File: src/rtl/uart_io.sv
`timescale 1ns/1ps
// uart_io: byte-level UART I/O unit between the exec stage and the board pins.
//
// Write path: uart_wenable latches uart_wd[7:0]; the byte is pushed into the
// TX FIFO as soon as there is room, with a one-cycle uart_wdone pulse. A TX FSM
// pops bytes and serializes them onto txd as 8N1 frames, back-to-back.
// Read path: rxd is synchronized and deserialized into the RX FIFO. uart_renable
// arms a pending read that completes (uart_rdone, uart_rd = {24'h0, byte}) as
// soon as the RX FIFO holds a byte.
//
// Parameters:
//   CLK_PER_BIT  clock cycles per UART bit (>= 4)
//   FIFO_LOG2    log2 of each FIFO depth
// Ports:
//   clk, rstn                   clock, synchronous active-low reset
//   uart_wenable/uart_wd        write request and data (only [7:0] sent)
//   uart_wdone                  pulse: byte accepted into TX FIFO
//   uart_renable                read request
//   uart_rd/uart_rdone          read data and completion pulse
//   txd/rxd                     serial out (idle high) / serial in (async)
//   rx_overrun, rx_frame_err    sticky RX error flags
// Build option:
//   UART_LOOPBACK_EN  when defined, RX listens to the internal txd and rxd is ignored.

module uart_io_fifo #(
    parameter int FIFO_LOG2 = 4
) (
    input  logic       clk,
    input  logic       rstn,
    input  logic       push,
    input  logic [7:0] push_data,
    input  logic       pop,
    output logic [7:0] pop_data,
    output logic       full,
    output logic       empty
);
    localparam int DEPTH = 1 << FIFO_LOG2;
    localparam logic [FIFO_LOG2:0] PTR_ONE = 1;

    logic [7:0]         mem [DEPTH];
    logic [FIFO_LOG2:0] wptr;
    logic [FIFO_LOG2:0] rptr;

    // Pointers carry one extra wrap bit to tell full from empty.
    assign empty    = (wptr == rptr);
    assign full     = (wptr[FIFO_LOG2] != rptr[FIFO_LOG2]) &&
                      (wptr[FIFO_LOG2-1:0] == rptr[FIFO_LOG2-1:0]);
    assign pop_data = mem[rptr[FIFO_LOG2-1:0]];

    always_ff @(posedge clk) begin
        if (!rstn) begin
            wptr <= '0;
            rptr <= '0;
        end else begin
            if (push) wptr <= wptr + PTR_ONE;
            if (pop)  rptr <= rptr + PTR_ONE;
        end
    end

    always_ff @(posedge clk) begin
        if (push) mem[wptr[FIFO_LOG2-1:0]] <= push_data;
    end
endmodule

module uart_io #(
    parameter int CLK_PER_BIT = 868,
    parameter int FIFO_LOG2   = 4
) (
    input  logic        clk,
    input  logic        rstn,
    input  logic        uart_wenable,
    input  logic [31:0] uart_wd,
    output logic        uart_wdone,
    input  logic        uart_renable,
    output logic [31:0] uart_rd,
    output logic        uart_rdone,
    output logic        txd,
    input  logic        rxd,
    output logic        rx_overrun,
    output logic        rx_frame_err
);
    localparam int CNT_W = $clog2(CLK_PER_BIT);
    localparam logic [CNT_W-1:0] CNT_ONE   = 1;
    localparam logic [CNT_W-1:0] BIT_LAST  = CNT_W'(CLK_PER_BIT - 1);
    localparam logic [CNT_W-1:0] HALF_LAST = CNT_W'(CLK_PER_BIT / 2 - 1);

    typedef enum logic [1:0] {S_IDLE, S_START, S_DATA, S_STOP} state_t;

    // Upper write-data bits are never transmitted.
    logic wd_unused;
    assign wd_unused = ^uart_wd[31:8];

    // ---------------- write path ----------------
    logic       wr_pend;
    logic [7:0] wr_data;
    logic       wr_go;
    logic       tx_full;
    logic       tx_empty;
    logic       tx_pop;
    logic [7:0] tx_pop_data;
    logic [7:0] tx_push_data;

    // A request arriving with room in the FIFO goes straight in, so wdone
    // follows wenable by one cycle; otherwise it waits in wr_data.
    assign wr_go        = (wr_pend || uart_wenable) && !tx_full;
    assign tx_push_data = wr_pend ? wr_data : uart_wd[7:0];

    always_ff @(posedge clk) begin
        if (!rstn) begin
            wr_pend    <= 1'b0;
            uart_wdone <= 1'b0;
        end else begin
            uart_wdone <= wr_go;
            if (wr_go)             wr_pend <= 1'b0;
            else if (uart_wenable) wr_pend <= 1'b1;
        end
    end

    always_ff @(posedge clk) begin
        if (uart_wenable && !wr_pend) wr_data <= uart_wd[7:0];
    end

    uart_io_fifo #(.FIFO_LOG2(FIFO_LOG2)) u_tx_fifo (
        .clk      (clk),
        .rstn     (rstn),
        .push     (wr_go),
        .push_data(tx_push_data),
        .pop      (tx_pop),
        .pop_data (tx_pop_data),
        .full     (tx_full),
        .empty    (tx_empty)
    );

    // ---------------- TX FSM ----------------
    state_t           tx_state;
    state_t           tx_next;
    logic [CNT_W-1:0] tx_cnt;
    logic [2:0]       tx_bit;
    logic [7:0]       tx_shift;
    logic             tx_tick;
    logic             txd_next;

    assign tx_tick = (tx_cnt == BIT_LAST);

    always_ff @(posedge clk) begin
        if (!rstn) tx_state <= S_IDLE;
        else       tx_state <= tx_next;
    end

    always_comb begin
        tx_next = tx_state;
        tx_pop  = 1'b0;
        case (tx_state)
            S_IDLE:  if (!tx_empty) begin
                         tx_next = S_START;
                         tx_pop  = 1'b1;
                     end
            S_START: if (tx_tick) tx_next = S_DATA;
            S_DATA:  if (tx_tick && tx_bit == 3'd7) tx_next = S_STOP;
            // Chain straight into the next frame when a byte is waiting.
            S_STOP:  if (tx_tick) begin
                         if (!tx_empty) begin
                             tx_next = S_START;
                             tx_pop  = 1'b1;
                         end else begin
                             tx_next = S_IDLE;
                         end
                     end
            default: tx_next = S_IDLE;
        endcase
    end

    always_comb begin
        txd_next = 1'b1;
        case (tx_state)
            S_START: txd_next = 1'b0;
            S_DATA:  txd_next = tx_shift[0];
            default: txd_next = 1'b1;
        endcase
    end

    always_ff @(posedge clk) begin
        if (!rstn) begin
            txd    <= 1'b1;
            tx_cnt <= '0;
            tx_bit <= '0;
        end else begin
            txd <= txd_next;
            if (tx_state == S_IDLE || tx_tick) tx_cnt <= '0;
            else                               tx_cnt <= tx_cnt + CNT_ONE;
            if (tx_pop)                            tx_bit <= '0;
            else if (tx_state == S_DATA && tx_tick) tx_bit <= tx_bit + 3'd1;
        end
    end

    always_ff @(posedge clk) begin
        if (tx_pop)                             tx_shift <= tx_pop_data;
        else if (tx_state == S_DATA && tx_tick) tx_shift <= {1'b0, tx_shift[7:1]};
    end

    // ---------------- RX synchronizer ----------------
    logic rx_src;
`ifdef UART_LOOPBACK_EN
    logic rxd_unused;
    assign rxd_unused = rxd;
    assign rx_src     = txd;
`else
    assign rx_src = rxd;
`endif

    logic rx_s1;
    logic rx_s2;
    logic rx_prev;
    logic rx_fall;

    always_ff @(posedge clk) begin
        if (!rstn) begin
            rx_s1   <= 1'b1;
            rx_s2   <= 1'b1;
            rx_prev <= 1'b1;
        end else begin
            rx_s1   <= rx_src;
            rx_s2   <= rx_s1;
            rx_prev <= rx_s2;
        end
    end

    assign rx_fall = rx_prev && !rx_s2;

    // ---------------- RX FSM ----------------
    state_t           rx_state;
    state_t           rx_next;
    logic [CNT_W-1:0] rx_cnt;
    logic [2:0]       rx_bit;
    logic [7:0]       rx_shift;
    logic             rx_tick;
    logic             rx_half;
    logic             rx_clr;
    logic             rx_push;
    logic             ovr_set;
    logic             ferr_set;
    logic             rx_full;
    logic             rx_empty;
    logic [7:0]       rx_pop_data;
    logic             rd_go;

    assign rx_tick = (rx_cnt == BIT_LAST);
    assign rx_half = (rx_cnt == HALF_LAST);
    // START only runs half a bit so later samples land at bit centres.
    assign rx_clr  = (rx_state == S_IDLE) ||
                     ((rx_state == S_START) ? rx_half : rx_tick);

    always_ff @(posedge clk) begin
        if (!rstn) rx_state <= S_IDLE;
        else       rx_state <= rx_next;
    end

    always_comb begin
        rx_next = rx_state;
        case (rx_state)
            S_IDLE:  if (rx_fall) rx_next = S_START;
            S_START: if (rx_half) rx_next = rx_s2 ? S_IDLE : S_DATA;
            S_DATA:  if (rx_tick && rx_bit == 3'd7) rx_next = S_STOP;
            // Leave at the stop-bit centre so a following start edge is caught.
            S_STOP:  if (rx_tick) rx_next = S_IDLE;
            default: rx_next = S_IDLE;
        endcase
    end

    always_comb begin
        rx_push  = 1'b0;
        ovr_set  = 1'b0;
        ferr_set = 1'b0;
        if (rx_state == S_STOP && rx_tick) begin
            rx_push  = rx_s2 && !rx_full;
            ovr_set  = rx_s2 && rx_full;
            ferr_set = !rx_s2;
        end
    end

    always_ff @(posedge clk) begin
        if (!rstn) begin
            rx_cnt       <= '0;
            rx_bit       <= '0;
            rx_overrun   <= 1'b0;
            rx_frame_err <= 1'b0;
        end else begin
            if (rx_clr) rx_cnt <= '0;
            else        rx_cnt <= rx_cnt + CNT_ONE;
            if (rx_state != S_DATA) rx_bit <= '0;
            else if (rx_tick)       rx_bit <= rx_bit + 3'd1;
            if (ovr_set)  rx_overrun   <= 1'b1;
            if (ferr_set) rx_frame_err <= 1'b1;
        end
    end

    always_ff @(posedge clk) begin
        if (rx_state == S_DATA && rx_tick) rx_shift <= {rx_s2, rx_shift[7:1]};
    end

    uart_io_fifo #(.FIFO_LOG2(FIFO_LOG2)) u_rx_fifo (
        .clk      (clk),
        .rstn     (rstn),
        .push     (rx_push),
        .push_data(rx_shift),
        .pop      (rd_go),
        .pop_data (rx_pop_data),
        .full     (rx_full),
        .empty    (rx_empty)
    );

    // ---------------- read path ----------------
    logic rd_pend;

    // A read waits here until a byte is available; no timeout.
    assign rd_go = (rd_pend || uart_renable) && !rx_empty;

    always_ff @(posedge clk) begin
        if (!rstn) begin
            rd_pend    <= 1'b0;
            uart_rdone <= 1'b0;
            uart_rd    <= '0;
        end else begin
            uart_rdone <= rd_go;
            if (rd_go) uart_rd <= {24'h0, rx_pop_data};
            if (rd_go)             rd_pend <= 1'b0;
            else if (uart_renable) rd_pend <= 1'b1;
        end
    end
endmodule
File: config.mk
export PLATFORM = asap7
export DESIGN_NAME = uart_io
export DESIGN_NICKNAME = d
export VERILOG_FILES = /design/src/rtl/uart_io.sv
export SDC_FILE = /design/constraint.sdc
export NUM_CORES = 1
export LEC_CHECK = 0
export ABC_AREA = 1
export BUFFER_PORTS_ARGS = -buffer_cell BUFx2_ASAP7_75t_R
export CORE_MARGIN = 0.5
export CORE_UTILIZATION = 57
export CORNER = TC
export CTS_CLUSTER_SIZE = 20
export DETAILED_ROUTE_END_ITERATION = 8
export GPL_TIMING_DRIVEN = 0
export PLACE_DENSITY = 0.76
export SETUP_SLACK_MARGIN = 2.0
export SLEW_MARGIN = 20
export SYNTH_ARGS = -nofsm -noshare
export SYNTH_HDL_FRONTEND = slang
export SYNTH_HIERARCHICAL = 1
export SYNTH_MINIMUM_KEEP_SIZE = 0
export SYNTH_SLANG_ARGS = --single-unit
File: constraint.sdc
# times in ps, capacitances in fF
create_clock -name clk -period 450 [get_ports clk]
set_input_delay 90 -clock clk [delete_from_list [all_inputs] [get_ports clk]]
set_output_delay 90 -clock clk [all_outputs]
set_load 0.5 [all_outputs]
Word level (Yosys, flattened, before mapping)
Memory sizes are Yosys's and may differ from the RTL's. A register that Yosys moved wholly into a read port is not among the register bits.
Cells that the tools add are included.
W data, S select, Z words.
{"block": "totals", "reg_bits": 84, "ramBits": 256, "inputBits": 37, "out_inout_bits": 37, "elab_cells": 123, "n_memories": 2}
{"block": "op_classes", "addsub": 8, "n_eq_ne": 26, "mux": 29, "bitwise_logic": 1, "n_reduce_logical": 34}
{"memory": "u_rx_fifo.mem", "depth": 16, "word_bits": 8, "rd": 1, "rd_clocked_by_memory_dff": 1, "write_ports": 1, "line_no": "40", "source": "logic [7:0] mem [DEPTH];"}
{"memory": "u_tx_fifo.mem", "depth": 16, "word_bits": 8, "rd": 1, "rd_clocked_by_memory_dff": 1, "write_ports": 1, "line_no": "40"}
{"cell": "$mux W8", "n": 3}
{"cell": "$add A10 B1 Y10 const B", "n": 2}
{"cell": "$add A5 B1 Y5 const B", "n": 4}
{"cell": "$eq A10 B10 Y1 const B", "n": 2}
{"cell": "$mux W2", "n": 9}
{"cell": "$ne A2 B2 Y1 const B", "n": 9}
{"cell": "$pmux W2 S4", "n": 2}
{"cell": "$logic_and A1 B1 Y1", "n": 13}
{"cell": "$reduce_or A2 Y1", "n": 6}
{"cell": "$mux W1", "n": 11}
{"cell": "$eq A10 B9 Y1 const B", "n": 1}
{"cell": "$eq A5 B5 Y1", "n": 2}
{"cell": "$eq A2 B2 Y1 const B", "n": 4}
{"cell": "$eq A4 B4 Y1", "n": 2}
{"cell": "$mux W4", "n": 2}
{"cell": "$reduce_and A4 Y1", "n": 2}
{"cell": "$add A3 B1 Y3 const B", "n": 2}
{"cell": "$eq A3 B3 Y1 const B", "n": 2}
{"cell": "$logic_not A1 Y1", "n": 6}
{"cell": "$eq A2 B1 Y1 const B", "n": 2}
{"cell": "$logic_not A2 Y1", "n": 2}
{"cell": "$logic_or A1 B1 Y1", "n": 4}
{"cell": "$pmux W1 S2", "n": 2}
{"cell": "$ne A1 B1 Y1", "n": 2}
{"cell": "2 further kinds", "n": 2}

Longest topological paths before layout
Gate-level depths: netlist of run 1.
{"block": "depth", "ltp_word": 7, "mapped_depth": 13}

Modules after synthesis
Netlist of run 1, hierarchy kept.
{"module": "uart_io_fifo at u_tx_fifo", "n_inst": 1, "cells_per_inst": 765, "area_per_inst_um2": 104.276, "seq_area_each_um2": 41.407}
{"module": "uart_io_fifo at u_rx_fifo", "n_inst": 1, "cells_per_inst": 766, "area_per_inst_um2": 103.328, "seq_area_each_um2": 41.407}
{"module": "uart_io", "n_inst": 1, "cells_per_inst": 421, "area_per_inst_um2": 53.013, "seq_area_each_um2": 20.995}

Least setup slack after synthesis of run 1
Ideal clock, no wire load.
{"block": "synth_path", "path_kind": "reg-to-reg", "from": "register u_rx_fifo.wptr[0]", "to": "memory u_rx_fifo.mem[14][2]", "setup_ps": 18.0, "arrival_time_ps": 341.9, "required_ps": 432.0, "setup_slack_ps": 90.1, "stages_incl_launch_ff": 13, "n_path_buf": 4, "path_cell_list": "DFFHQNx1 > BUFx12f > XOR2x2 > OR4x1 > NOR2x1 > INVx1 > AND3x1 > BUFx3 > AND3x4 > BUFx12f > NAND2x2 > BUFx6f > OA21x2"}
{"block": "synth_between", "elab_chain_cells": 7}
{"item": "start, declared", "line_no": "41", "source": "logic [FIFO_LOG2:0] wptr;"}
{"item": "start signal, assigned", "line_no": "55", "source": "if (push) wptr <= wptr + PTR_ONE;"}
{"item": "$eq A4 B4 Y1", "line_no": "47", "source": "(wptr[FIFO_LOG2-1:0] == rptr[FIFO_LOG2-1:0]);"}
{"item": "$logic_and A1 B1 Y1", "line_no": "46", "source": "assign full = (wptr[FIFO_LOG2] != rptr[FIFO_LOG2]) &&"}
{"item": "named net rx_full", "line_no": "242", "source": "logic rx_full;"}
{"item": "$logic_not A1 Y1", "line_no": "275", "source": "rx_push = rx_s2 && !rx_full;"}
{"item": "$logic_and A1 B1 Y1", "line_no": "275"}
{"item": "$mux W1", "line_no": "274", "source": "if (rx_state == S_STOP && rx_tick) begin"}
{"item": "named net rx_push", "line_no": "239", "source": "logic rx_push;"}
{"item": "$mux W1", "line_no": "61", "source": "if (push) mem[wptr[FIFO_LOG2-1:0]] <= push_data;"}
{"item": "$mux W1 (not written as such)", "line_no": "61"}
{"item": "end, declared", "line_no": "40"}
The timed path passes the listed nets, and every way through them passes these cells.

Worst setup path in the final report of run 1
{"block": "layout_path", "from": "register rx_cnt[5]", "to": "memory u_rx_fifo.mem[14][6]"}
{"block": "layout_between", "elab_chain_cells": 5}
{"item": "start, declared", "line_no": "233", "source": "logic [CNT_W-1:0] rx_cnt;"}
{"item": "start signal, assigned", "line_no": "289", "source": "else rx_cnt <= rx_cnt + CNT_ONE;"}
{"item": "$eq A10 B10 Y1", "line_no": "247", "source": "assign rx_tick = (rx_cnt == BIT_LAST);"}
{"item": "$logic_and A1 B1 Y1", "line_no": "274"}
{"item": "$mux W1", "line_no": "274"}
{"item": "named net rx_push", "line_no": "239"}
{"item": "$mux W1", "line_no": "61"}
{"item": "$mux W1 (not written as such)", "line_no": "61"}
The timed path passes the listed nets, and every way through them passes these cells.

==> load_flow_metrics.sql, run 1 <==
INSERT INTO impl_metrics (metric_group, metric, value, unit) VALUES
('grt', 'grt_start_max_net_pins', '21', ''),
('route', 'drtAntennaViolNets', '0', ''),
('min_path', 'hold_path.class', 'in2reg', ''),
('sta', 'hold-worst-slack', '21.6', 'ps'),
('setup_path', 'worst_setup_path_end_kind', 'flop', ''),
('yosys', 'dominant_combinational_cell_family_by_area_after_synthesis', 'compound AO/OA/AOI/OAI gates', ''),
('setup_path', 'biggest_cell_delay_along_the_critical_path', '62', 'ps'),
('floorplan', 'top_level_ports', '74', ''),
('clock_network', 'number_of_resized_instances_in_the_post_cts_repair_step', '0', ''),
('yosys', 'synth_area', '261', 'um^2'),
('sta', 'final_critical_path_setup_slack', '58.9', 'ps'),
('placed_design', 'gp_weighted_congestion', '0.576', ''),
('clock_network', 'max-clock-path-buffers', '3', ''),
('grt', 'overflow', '0', ''),
('yosys', 'synth_area_per_cell', '0.134', 'um^2'),
('status', 'run_status', 'completed', ''),
('sta', 'final_hold_viol_count', '0', ''),
('run', 'maxCapViolCount', '0', ''),
('sta', 'finalMaxSlewViolations', '0', ''),
('floorplan', 'die-width', '22.4', 'um'),
('placed_design', 'portBuffers', '25', ''),
('setup_path', 'cpLargestDelayFamily', 'simple AND/OR/NAND/NOR gates', ''),
('floorplan', 'floorplan.rows', '79', ''),
('power', 'worst_ir_drop_vdd', '0.00480', 'V'),
('sta', 'fmax', '2560', 'MHz'),
('floorplan', 'initial_core_utilization', '57.3', '%'),
('yosys', 'yosysUniqueCellTypes', '39', ''),
('yosys', 'ys_dominant_reg_cell', 'DFFHQNx1', ''),
('yosys', 'synth-async-reset-ratio', '0', '%'),
('clock_network', 'cts_hold_buf', '0', ''),
('finish', 'syn2layout_area_growth', '5.37', '%'),
('power', 'design_power_total', '2.23', 'mW'),
('sta', 'grt_setup_unrepaired', 'no', ''),
('yosys', 'postSynthRegisterBits', '356', ''),
('setup_path', 'critical_path_required', '524', 'ps'),
('finish', 'fin_nets', '2060', ''),
('route', 'drc', '0', ''),
('clock_network', 'clock_tree_from_tritoncts', 'built', ''),
('clock_network', 'worstSkewPairLatency', '92', 'ps'),
('yosys', 'synth_fa_ha_area_share', '0', '%'),
('route', 'starting_drc_count_in_detailed_routing', '285', ''),
('floorplan', 'floorplan.die.height', '22.4', 'um'),
('setup_path', 'crit_path_start_kind', 'flop', ''),
('grt', 'grt_pass1_vias', '14900', ''),
('clock_network', 'cts.clk_slew.worst_paths', '16', 'ps'),
('clock_network', 'total_cts_buffers', '21', ''),
('yosys', 'yosys.area_share.xor_xnor', '1.29', '%'),
('sta', 'final_period_minus_worst_setup_slack', '391', 'ps'),
('route', 'vias', '16400', ''),
('sta', 'skew', '9.12', 'ps'),
('power', 'static-leakage-power', '278', 'nW'),
('yosys', 'synth-compound-area-share', '25.9', '%'),
('setup_path', 'critical_path.n_buffers_inverters', '4', ''),
('grt', 'overall_track_demand_over_capacity_in_global_routing', '12.3', '%'),
('floorplan', 'design.die.area', '501', 'um^2'),
('clock_network', 'clock_tree.htree_level_count', '1', ''),
('placed_design', 'post-place-ws', '61.3', 'ps'),
('power', 'power_density', '8110', 'nW/um^2'),
('route', 'wl_per_cell', '2.35', 'um'),
('sta', 'timing_worst_slew_pin_value', '106', 'ps'),
('clock_network', 'cts_sinks', '356', ''),
('setup_path', 'path_class', 'reg2reg', ''),
('route', 'detailed_route_vias_per_instance', '7.53', ''),
('grt', 'grt_pass1_wl', '7.93', 'mm'),
('route', 'drt_first_pass_iters', '3', ''),
('sta', 'slew_margin_rel', '66.9', '%'),
('yosys', 'synth_simple_gate_area_share', '25.2', '%'),
('setup_path', 'timing.critical_path.arrival', '465', 'ps'),
('setup_path', 'crit_fanout', '10', ''),
('finish', 'diode_insertion_count_for_antenna_repair', '0', ''),
('placed_design', 'post-dp-hpwl', '3.73', 'mm');
final cells by class:
type	instances	area, um^2
Fill cell	2329	180
Clock buffer	24	6.56
Buffer	141	14.6
Multi-Input combinational cell	1333	136
Sequential cell	356	104
Tap cell	158	4.61
Inverter	121	5.66
Timing Repair Buffer	25	1.82
Tie cell	24	1.05
metal layers:
layer | part of all wire, % | vias to the layer above | routed length [um] | track usage (%)
M7 | 0 | - | 0 | 0
M2 | 41 | 9149 | 2070 | 30.6
M3 | 50 | 765 | 2580 | 25.7
M1 | - | 6432 | - | -
M4 | 7.2 | 77 | 369 | 1.55
M6 | 0 | 0 | 0 | 0
M5 | 1.7 | 0 | 89 | 1.59
cell families (layout without fill, tap and decap cells):
logic type	count (synthesis)	in the layout
simple gates	684	684
compound gates	628	628
flops	356	356
buf+inv	262	311
xor+xnor	21	21
other cells	1	24
flip-flops by register name, indices dropped and copies added, names as in the netlist, 2 cells and up, named ones only:
signal	flops
rx_bit	3
rx_cnt	10
rx_shift	8
rx_state	2
tx_bit	3
tx_cnt	10
tx_shift	8
tx_state	2
u_rx_fifo/mem	128
u_rx_fifo/rptr	5
u_rx_fifo/wptr	5
u_tx_fifo/mem	128
u_tx_fifo/rptr	5
u_tx_fifo/wptr	5
uart_rd	8
wr_data	8
synth_stat cells, types with 3 or more instances:
cell,number,area [um^2]
AND2x2,45,3.94
AND2x4,3,0.437
AND3x1,35,3.06
AND3x4,7,1.43
AO21x1,84,7.35
AO22x1,8,1.05
AOI21x1,208,24.3
BUFx12f,10,2.62
BUFx2,65,4.74
BUFx3,33,2.89
BUFx4,5,0.510
BUFx4f,6,0.700
BUFx6f,21,3.06
DFFHQNx1,356,104
INVx1,105,4.59
INVx2,9,0.525
INVx3,5,0.365
NAND2x1,382,33.4
NAND2x2,45,6.56
NAND3x1,14,2.25
NOR2x1,120,10.5
NOR2x2,10,1.46
NOR3x1,4,0.642
OA21x2,247,25.2
OAI21x1,73,8.51
OR3x1,10,0.875
OR4x1,4,0.408
XNOR2x2,3,0.481
XOR2x2,18,2.89
report_power, final:
| group | switching, mW | internal, mW | total, mW | leakage, nW |
|---|---|---|---|---|
| clock network | 0.311 | 0.305 | 0.616 | 10.2 |
| logic | 0.315 | 0.216 | 0.531 | 191 |
| registers | 0.0432 | 1.04 | 1.08 | 77.0 |
| total | 0.669 | 1.56 | 2.23 | 278 |
stage by stage:
| step | cells | instance area, um^2 |
|---|---|---|
| finish | 2182 | 275 |
| global route | 2182 | 275 |
| global placement | 2158 | 268 |
| floorplan | 1975 | 262 |
| detailed placement | 2158 | 268 |
| CTS | 2182 | 275 |
worst paths after layout:
kind	start	endpoint	cells after the start
worst max-delay path	rx_cnt[5]	u_rx_fifo/mem[14][6]	13
worst min-delay path	uart_wd[1]	wr_data[1]	2
worst max register to register	rx_cnt[5]	u_rx_fifo/mem[14][6]	13
worst min register to register	rx_s1	rx_s2	1
Power figures use the tool's default switching activity.
==> run 2: changes to the inputs <==
==> constraint.sdc (replaced) <==
# times in ps, capacitances in fF
create_clock -name clk -period 410 [get_ports clk]
set_input_delay 20.5 -clock clk [delete_from_list [all_inputs] [get_ports clk]]
set_output_delay 20.5 -clock clk [all_outputs]
set_load 0.5 [all_outputs]
==> run 2 against run 1 <==
- sequential power grew 10%
- die area is the same
- clock power grew 9.7%
- clock-buffer cell count is the same
- total power grew 10%
- sequential share of layout area shrank 0.36 points
- fmax is essentially flat
- first-iteration DRC count shrank 7.0%
- flip-flop and latch count is the same
- register-to-register slack lost 40 ps
==> load_flow_metrics.sql, run 2 (synthesis results as in run 1) <==
INSERT INTO impl_metrics (metric_group, metric, value, unit) VALUES
('finish', 'fin_nets', '2096', ''),
('sta', 'fmax', '2560', 'MHz'),
('placed_design', 'numPlacedInstances', '2158', ''),
('sta', 'final_critical_path_setup_slack', '18.7', 'ps'),
('floorplan', 'die-width', '22.4', 'um'),
('placed_design', 'gp_weighted_congestion', '0.576', ''),
('route', 'routedLengthm2', '2.09', 'mm'),
('power', 'worst_ir_drop_vdd', '0.00526', 'V'),
('floorplan', 'top_level_ports', '74', ''),
('floorplan', 'floorplan.die.height', '22.4', 'um'),
('power', 'static-leakage-power', '281', 'nW'),
('clock_network', 'number_of_resized_instances_in_the_post_cts_repair_step', '0', ''),
('setup_path', 'path_class', 'reg2reg', ''),
('route', 'detailed_route_vias_per_instance', '7.47', ''),
('route', 'starting_drc_count_in_detailed_routing', '265', ''),
('setup_path', 'crit_path_start_kind', 'flop', ''),
('grt', 'grt_start_max_net_pins', '21', ''),
('setup_path', 'worst_setup_path_end_kind', 'flop', ''),
('finish', 'layout.cells.most_common', 'NAND2x1', ''),
('min_path', 'hold_path.class', 'in2reg', ''),
('clock_network', 'cts_sinks', '356', ''),
('power', 'pint', '1.71', 'mW'),
('sta', 'hold-worst-slack', '4.30', 'ps'),
('route', 'wl_per_cell', '2.33', 'um'),
('route', 'drc', '0', ''),
('placed_design', 'post_dp_cell_area', '268', 'um^2'),
('clock_network', 'clock_tree_from_tritoncts', 'built', ''),
('route', 'drtAntennaViolNets', '0', ''),
('setup_path', 'crit_fanout', '10', ''),
('power', 'power.switching', '0.737', 'mW'),
('route', 'wl', '5.17', 'mm'),
('finish', 'finish.instance_area', '277', 'um^2'),
('finish', 'syn2layout_area_growth', '6.38', '%'),
('placed_design', 'post-dp-hpwl', '3.73', 'mm'),
('clock_network', 'cts.clk_slew.worst_paths', '16', 'ps'),
('finish', 'drive_above_1_share', '30.5', '%'),
('setup_path', 'critical_path_required', '484', 'ps'),
('power', 'design_power_total', '2.45', 'mW'),
('sta', 'finalMaxSlewViolations', '0', ''),
('grt', 'overall_track_demand_over_capacity_in_global_routing', '12.4', '%'),
('route', 'm3_length', '2.63', 'mm'),
('floorplan', 'floorplan.rows', '79', ''),
('clock_network', 'clock_tree.htree_level_count', '1', ''),
('finish', 'layout.core_utilization', '60.9', '%'),
('power', 'power_switching_share', '30.0', '%'),
('power', 'power_frac_seq', '48.3', '%'),
('sta', 'slew_margin_rel', '66.8', '%'),
('grt', 'grt_pass1_wl', '8.02', 'mm'),
('sta', 'final_hold_viol_count', '0', ''),
('route', 'drt_first_pass_iters', '3', ''),
('sta', 'timing.final.setup_violations', '0', ''),
('power', 'clkPwrFrac', '27.6', '%'),
('finish', 'layout.cells.most_common_list', 'NAND2x1 (382), DFFHQNx1 (356), OA21x2 (247), AOI21x1 (208), BUFx2 (128)', ''),
('grt', 'grt_pass1_vias', '15100', ''),
('finish', 'diode_insertion_count_for_antenna_repair', '0', ''),
('sta', 'skew', '9.03', 'ps'),
('clock_network', 'post_cts.repair.setup_buffers', '0', ''),
('power', 'comb_power_share', '24.1', '%'),
('sta', 'fin_crit_sh', '95.4', '%'),
('run', 'maxCapViolCount', '0', ''),
('clock_network', 'clock-root-buffer', 'BUFx8', ''),
('power', 'power_density', '8840', 'nW/um^2'),
('sta', 'final_period_minus_worst_setup_slack', '391', 'ps'),
('route', 'vias', '16600', ''),
('status', 'run_status', 'completed', ''),
('floorplan', 'design.die.area', '501', 'um^2'),
('setup_path', 'timing.critical_path.arrival', '466', 'ps'),
('clock_network', 'worstSkewPairLatency', '92', 'ps'),
('sta', 'final.setup.tns', '0', 'ps'),
('floorplan', 'area_of_the_placeable_core', '455', 'um^2'),
('placed_design', 'post-place-ws', '21.3', 'ps'),
('placed_design', 'portBuffers', '25', ''),
('route', 'routed-wl-m4', '365', 'um'),
('clock_network', 'max-clock-path-buffers', '3', ''),
('sta', 'grt_setup_unrepaired', 'no', ''),
('finish', 'final_cells', '2218', ''),
('grt', 'overflow', '0', ''),
('sta', 'timing_worst_slew_pin_value', '106', 'ps'),
('clock_network', 'total_cts_buffers', '21', ''),
('floorplan', 'initial_core_utilization', '57.3', '%');
==> run 2: cell count changes in the layout (fill, tap and decap cells not counted), sizes merged <==
cell | before | now
BUF | 190 | 226
==> run 2: critical path: stages, from the launching register on <==
cell	delay, ps
DFFHQNx1	62
INVx1	24
NAND2x1	18
NOR2x2	21
NAND2x2	20
NOR2x1	24
AND3x1	29
BUFx3	27
AND3x4	32
BUFx12f	20
NAND2x2	20
BUFx6f	31
NAND2x1	12
OA21x2	23
==> run 2: area by class of cell <==
| class | count | area (um^2) |
|---|---|---|
| Timing Repair Buffer | 61 | 4.45 |
| Tie cell | 24 | 1.05 |
| Fill cell | 2318 | 178 |
| Clock buffer | 24 | 6.56 |
| Multi-Input combinational cell | 1333 | 136 |
| Inverter | 121 | 5.66 |
| Tap cell | 158 | 4.61 |
| Sequential cell | 356 | 104 |
| Buffer | 141 | 14.6 |
==> run 2: timing repair <==
item | 4_1_cts | 5_1_grt
hold buffers | 36 | 0
hold endpoints to repair | 88 | 0
setup endpoints to repair | 0 | 0
==> run 2: worst paths after layout <==
| path | from | to | slack, ps | cells after the start |
|---|---|---|---|---|
| min | uart_wd[4] | wr_data[4] | 4 | 5 |
| max reg2reg | rx_cnt[5] | u_rx_fifo/mem[14][6] | 19 | 13 |
| min reg2reg | rx_s1 | rx_s2 | 46 | 1 |
| max | rx_cnt[5] | u_rx_fifo/mem[14][6] | 19 | 13 |
==> run 2: per-layer routing <==
| metal | part of all wire (%) | global-route usage, % | vias up |
|---|---|---|---|
| M7 | 0 | 0 | - |
| M6 | 0 | 0 | 0 |
| M5 | 1.8 | 1.62 | 0 |
| M4 | 7.1 | 1.62 | 79 |
| M3 | 51 | 26.2 | 733 |
| M2 | 40 | 30.8 | 9259 |
| M1 | - | - | 6504 |
==> run 2: power by group through the flow <==
stage / logic (mW) / clock network [mW] / registers (mW)
after CTS: 0.588 / 0.681 / 1.19
final: 0.590 / 0.676 / 1.19
after global placement: 0.575 / 0 / 1.22
after global routing: 0.614 / 0.709 / 1.19
after detailed placement: 0.580 / 0 / 1.22
after floorplan: 0.507 / 0 / 1.21
==> run 3: changes to the inputs <==
--- a/config.mk
+++ b/config.mk
@@ -13,6 +13,7 @@
 export CTS_CLUSTER_SIZE = 20
 export DETAILED_ROUTE_END_ITERATION = 8
 export GPL_TIMING_DRIVEN = 0
+export MAX_ROUTING_LAYER = M5
 export PLACE_DENSITY = 0.76
 export SETUP_SLACK_MARGIN = 2.0
 export SLEW_MARGIN = 20
==> run 3 against run 2 <==
- non-clock buffer count stayed put
- setup slack is essentially flat
- clock skew rose by 0.54 ps
- utilization is the same
==> load_flow_metrics.sql, run 3 (synthesis results as in run 1) <==
INSERT INTO impl_metrics (metric_group, metric, value, unit) VALUES
('floorplan', 'design.die.area', '501', 'um^2'),
('clock_network', 'clock-root-buffer', 'BUFx8', ''),
('route', 'vias', '16500', ''),
('clock_network', 'cts.clk_slew.worst_paths', '16', 'ps'),
('route', 'wl_per_cell', '2.33', 'um'),
('finish', 'layout.cells.most_common', 'NAND2x1', ''),
('clock_network', 'max-clock-path-buffers', '3', ''),
('finish', 'diode_insertion_count_for_antenna_repair', '0', ''),
('sta', 'timing_worst_slew_pin_value', '105', 'ps'),
('finish', 'layout.cells.most_common_list', 'NAND2x1 (382), DFFHQNx1 (356), OA21x2 (247), AOI21x1 (208), BUFx2 (128)', ''),
('sta', 'grt_setup_unrepaired', 'no', ''),
('grt', 'grt_pass1_wl', '8.02', 'mm'),
('route', 'drt_first_pass_iters', '4', ''),
('sta', 'skew', '9.57', 'ps'),
('route', 'drc', '0', ''),
('finish', 'final.fill_count', '2318', ''),
('placed_design', 'post-dp-hpwl', '3.73', 'mm'),
('clock_network', 'number_of_resized_instances_in_the_post_cts_repair_step', '0', ''),
('route', 'wl', '5.18', 'mm'),
('sta', 'timing.final.setup_violations', '0', ''),
('placed_design', 'portBuffers', '25', ''),
('floorplan', 'area_of_the_placeable_core', '455', 'um^2'),
('setup_path', 'worst_setup_path_end_kind', 'flop', ''),
('route', 'detailed_route_vias_per_instance', '7.44', ''),
('finish', 'layout.core_utilization', '60.9', '%'),
('status', 'run_status', 'completed', ''),
('sta', 'fmax', '2560', 'MHz'),
('sta', 'final.setup.tns', '0', 'ps'),
('placed_design', 'post-place-ws', '21.2', 'ps'),
('sta', 'hold-worst-slack', '4.29', 'ps'),
('clock_network', 'cts_sinks', '356', ''),
('run', 'maxCapViolCount', '0', ''),
('finish', 'fin_nets', '2096', ''),
('finish', 'drive_above_1_share', '30.5', '%'),
('setup_path', 'path_class', 'reg2reg', ''),
('floorplan', 'floorplan.rows', '79', ''),
('grt', 'grt_start_max_net_pins', '21', ''),
('power', 'worst_ir_drop_vdd', '0.00525', 'V'),
('finish', 'syn2layout_area_growth', '6.38', '%'),
('route', 'starting_drc_count_in_detailed_routing', '271', ''),
('sta', 'slew_margin_rel', '67.0', '%'),
('finish', 'regArea', '104', 'um^2'),
('setup_path', 'timing.critical_path.arrival', '466', 'ps'),
('setup_path', 'crit_fanout', '10', ''),
('floorplan', 'die-width', '22.4', 'um'),
('route', 'drtAntennaViolNets', '0', ''),
('clock_network', 'clock_tree.htree_level_count', '1', ''),
('clock_network', 'clock_tree_from_tritoncts', 'built', ''),
('sta', 'final_critical_path_setup_slack', '18.7', 'ps'),
('sta', 'fin_crit_sh', '95.4', '%'),
('clock_network', 'total_cts_buffers', '21', ''),
('grt', 'grt_pass1_vias', '15100', ''),
('floorplan', 'top_level_ports', '74', ''),
('sta', 'finalMaxSlewViolations', '0', ''),
('setup_path', 'crit_path_start_kind', 'flop', ''),
('sta', 'final_period_minus_worst_setup_slack', '391', 'ps'),
('finish', 'multiInputGateArea', '136', 'um^2'),
('setup_path', 'critical_path_required', '485', 'ps'),
('power', 'static-leakage-power', '281', 'nW'),
('placed_design', 'numPlacedInstances', '2158', ''),
('finish', 'final_cells', '2218', ''),
('floorplan', 'floorplan.die.height', '22.4', 'um'),
('floorplan', 'initial_core_utilization', '57.3', '%'),
('sta', 'final_hold_viol_count', '0', ''),
('placed_design', 'gp_weighted_congestion', '0.637', ''),
('grt', 'overflow', '0', ''),
('power', 'power_density', '8840', 'nW/um^2'),
('min_path', 'hold_path.class', 'in2reg', ''),
('grt', 'overall_track_demand_over_capacity_in_global_routing', '16.1', '%'),
('clock_network', 'worstSkewPairLatency', '92', 'ps');
-- run 3: cell counts in the layout (fill, tap and decap cells not counted) --
Identical to the previous run, type by type.
-- run 3: layout make-up --
class                   instances  share of cell area (%)
multi-input cells            1333                    49.2
flip-flops and latches        356                    37.4
plain buffers                 141                    5.28
clock buffers                  24                    2.37
inverters                     121                    2.04
well taps                     158                    1.66
repair buffers                 61                    1.60
tie cells                      24                   0.379
-- run 3: what timing repair did --
action                                 4_1_cts  5_1_grt
endpoints found under the hold margin       88        0
hold buffers                                36        0
setup buffers                                0        0
-- run 3: power by group --
group,internal (mW),total (mW),switching (mW)
clock,0.335,0.675,0.340
sequential,1.14,1.19,0.0475
combinational,0.242,0.589,0.347
total,1.71,2.45,0.735
-- run 3: metrics by stage --
stage	power (mW)	cell area, um^2
2_1_floorplan	1.72	262
3_3_place_gp	1.79	268
3_5_place_dp	1.80	268
4_1_cts	2.46	277
5_1_grt	2.51	277
6_report	2.45	277
-- run 3: critical path: stages, from the launching register on --
cell,delay [ps]
DFFHQNx1,62
INVx1,25
NAND2x1,18
NOR2x2,21
NAND2x2,20
NOR2x1,24
AND3x1,29
BUFx3,27
AND3x4,33
BUFx12f,20
NAND2x2,20
BUFx6f,31
NAND2x1,12
OA21x2,23
-- run 3: worst paths after layout --
kind	start	to	slack, ps	depth (start not counted)
setup / recovery	rx_cnt[5]	u_rx_fifo/mem[14][6]	19	13
hold reg to reg	rx_s1	rx_s2	46	1
setup reg to reg	rx_cnt[5]	u_rx_fifo/mem[14][6]	19	13
hold / removal	uart_wd[4]	wr_data[4]	4	5
-- run 3: routing by layer --
metal,vias up,routed length [um],share of wire (%),global-route usage (%)
M3,728,2640,51,26.3
M4,68,363,7.0,1.61
M5,0,84,1.6,1.55
M7,-,0,0,-
M6,0,0,0,-
M2,9211,2100,40,30.7
M1,6504,-,-,-
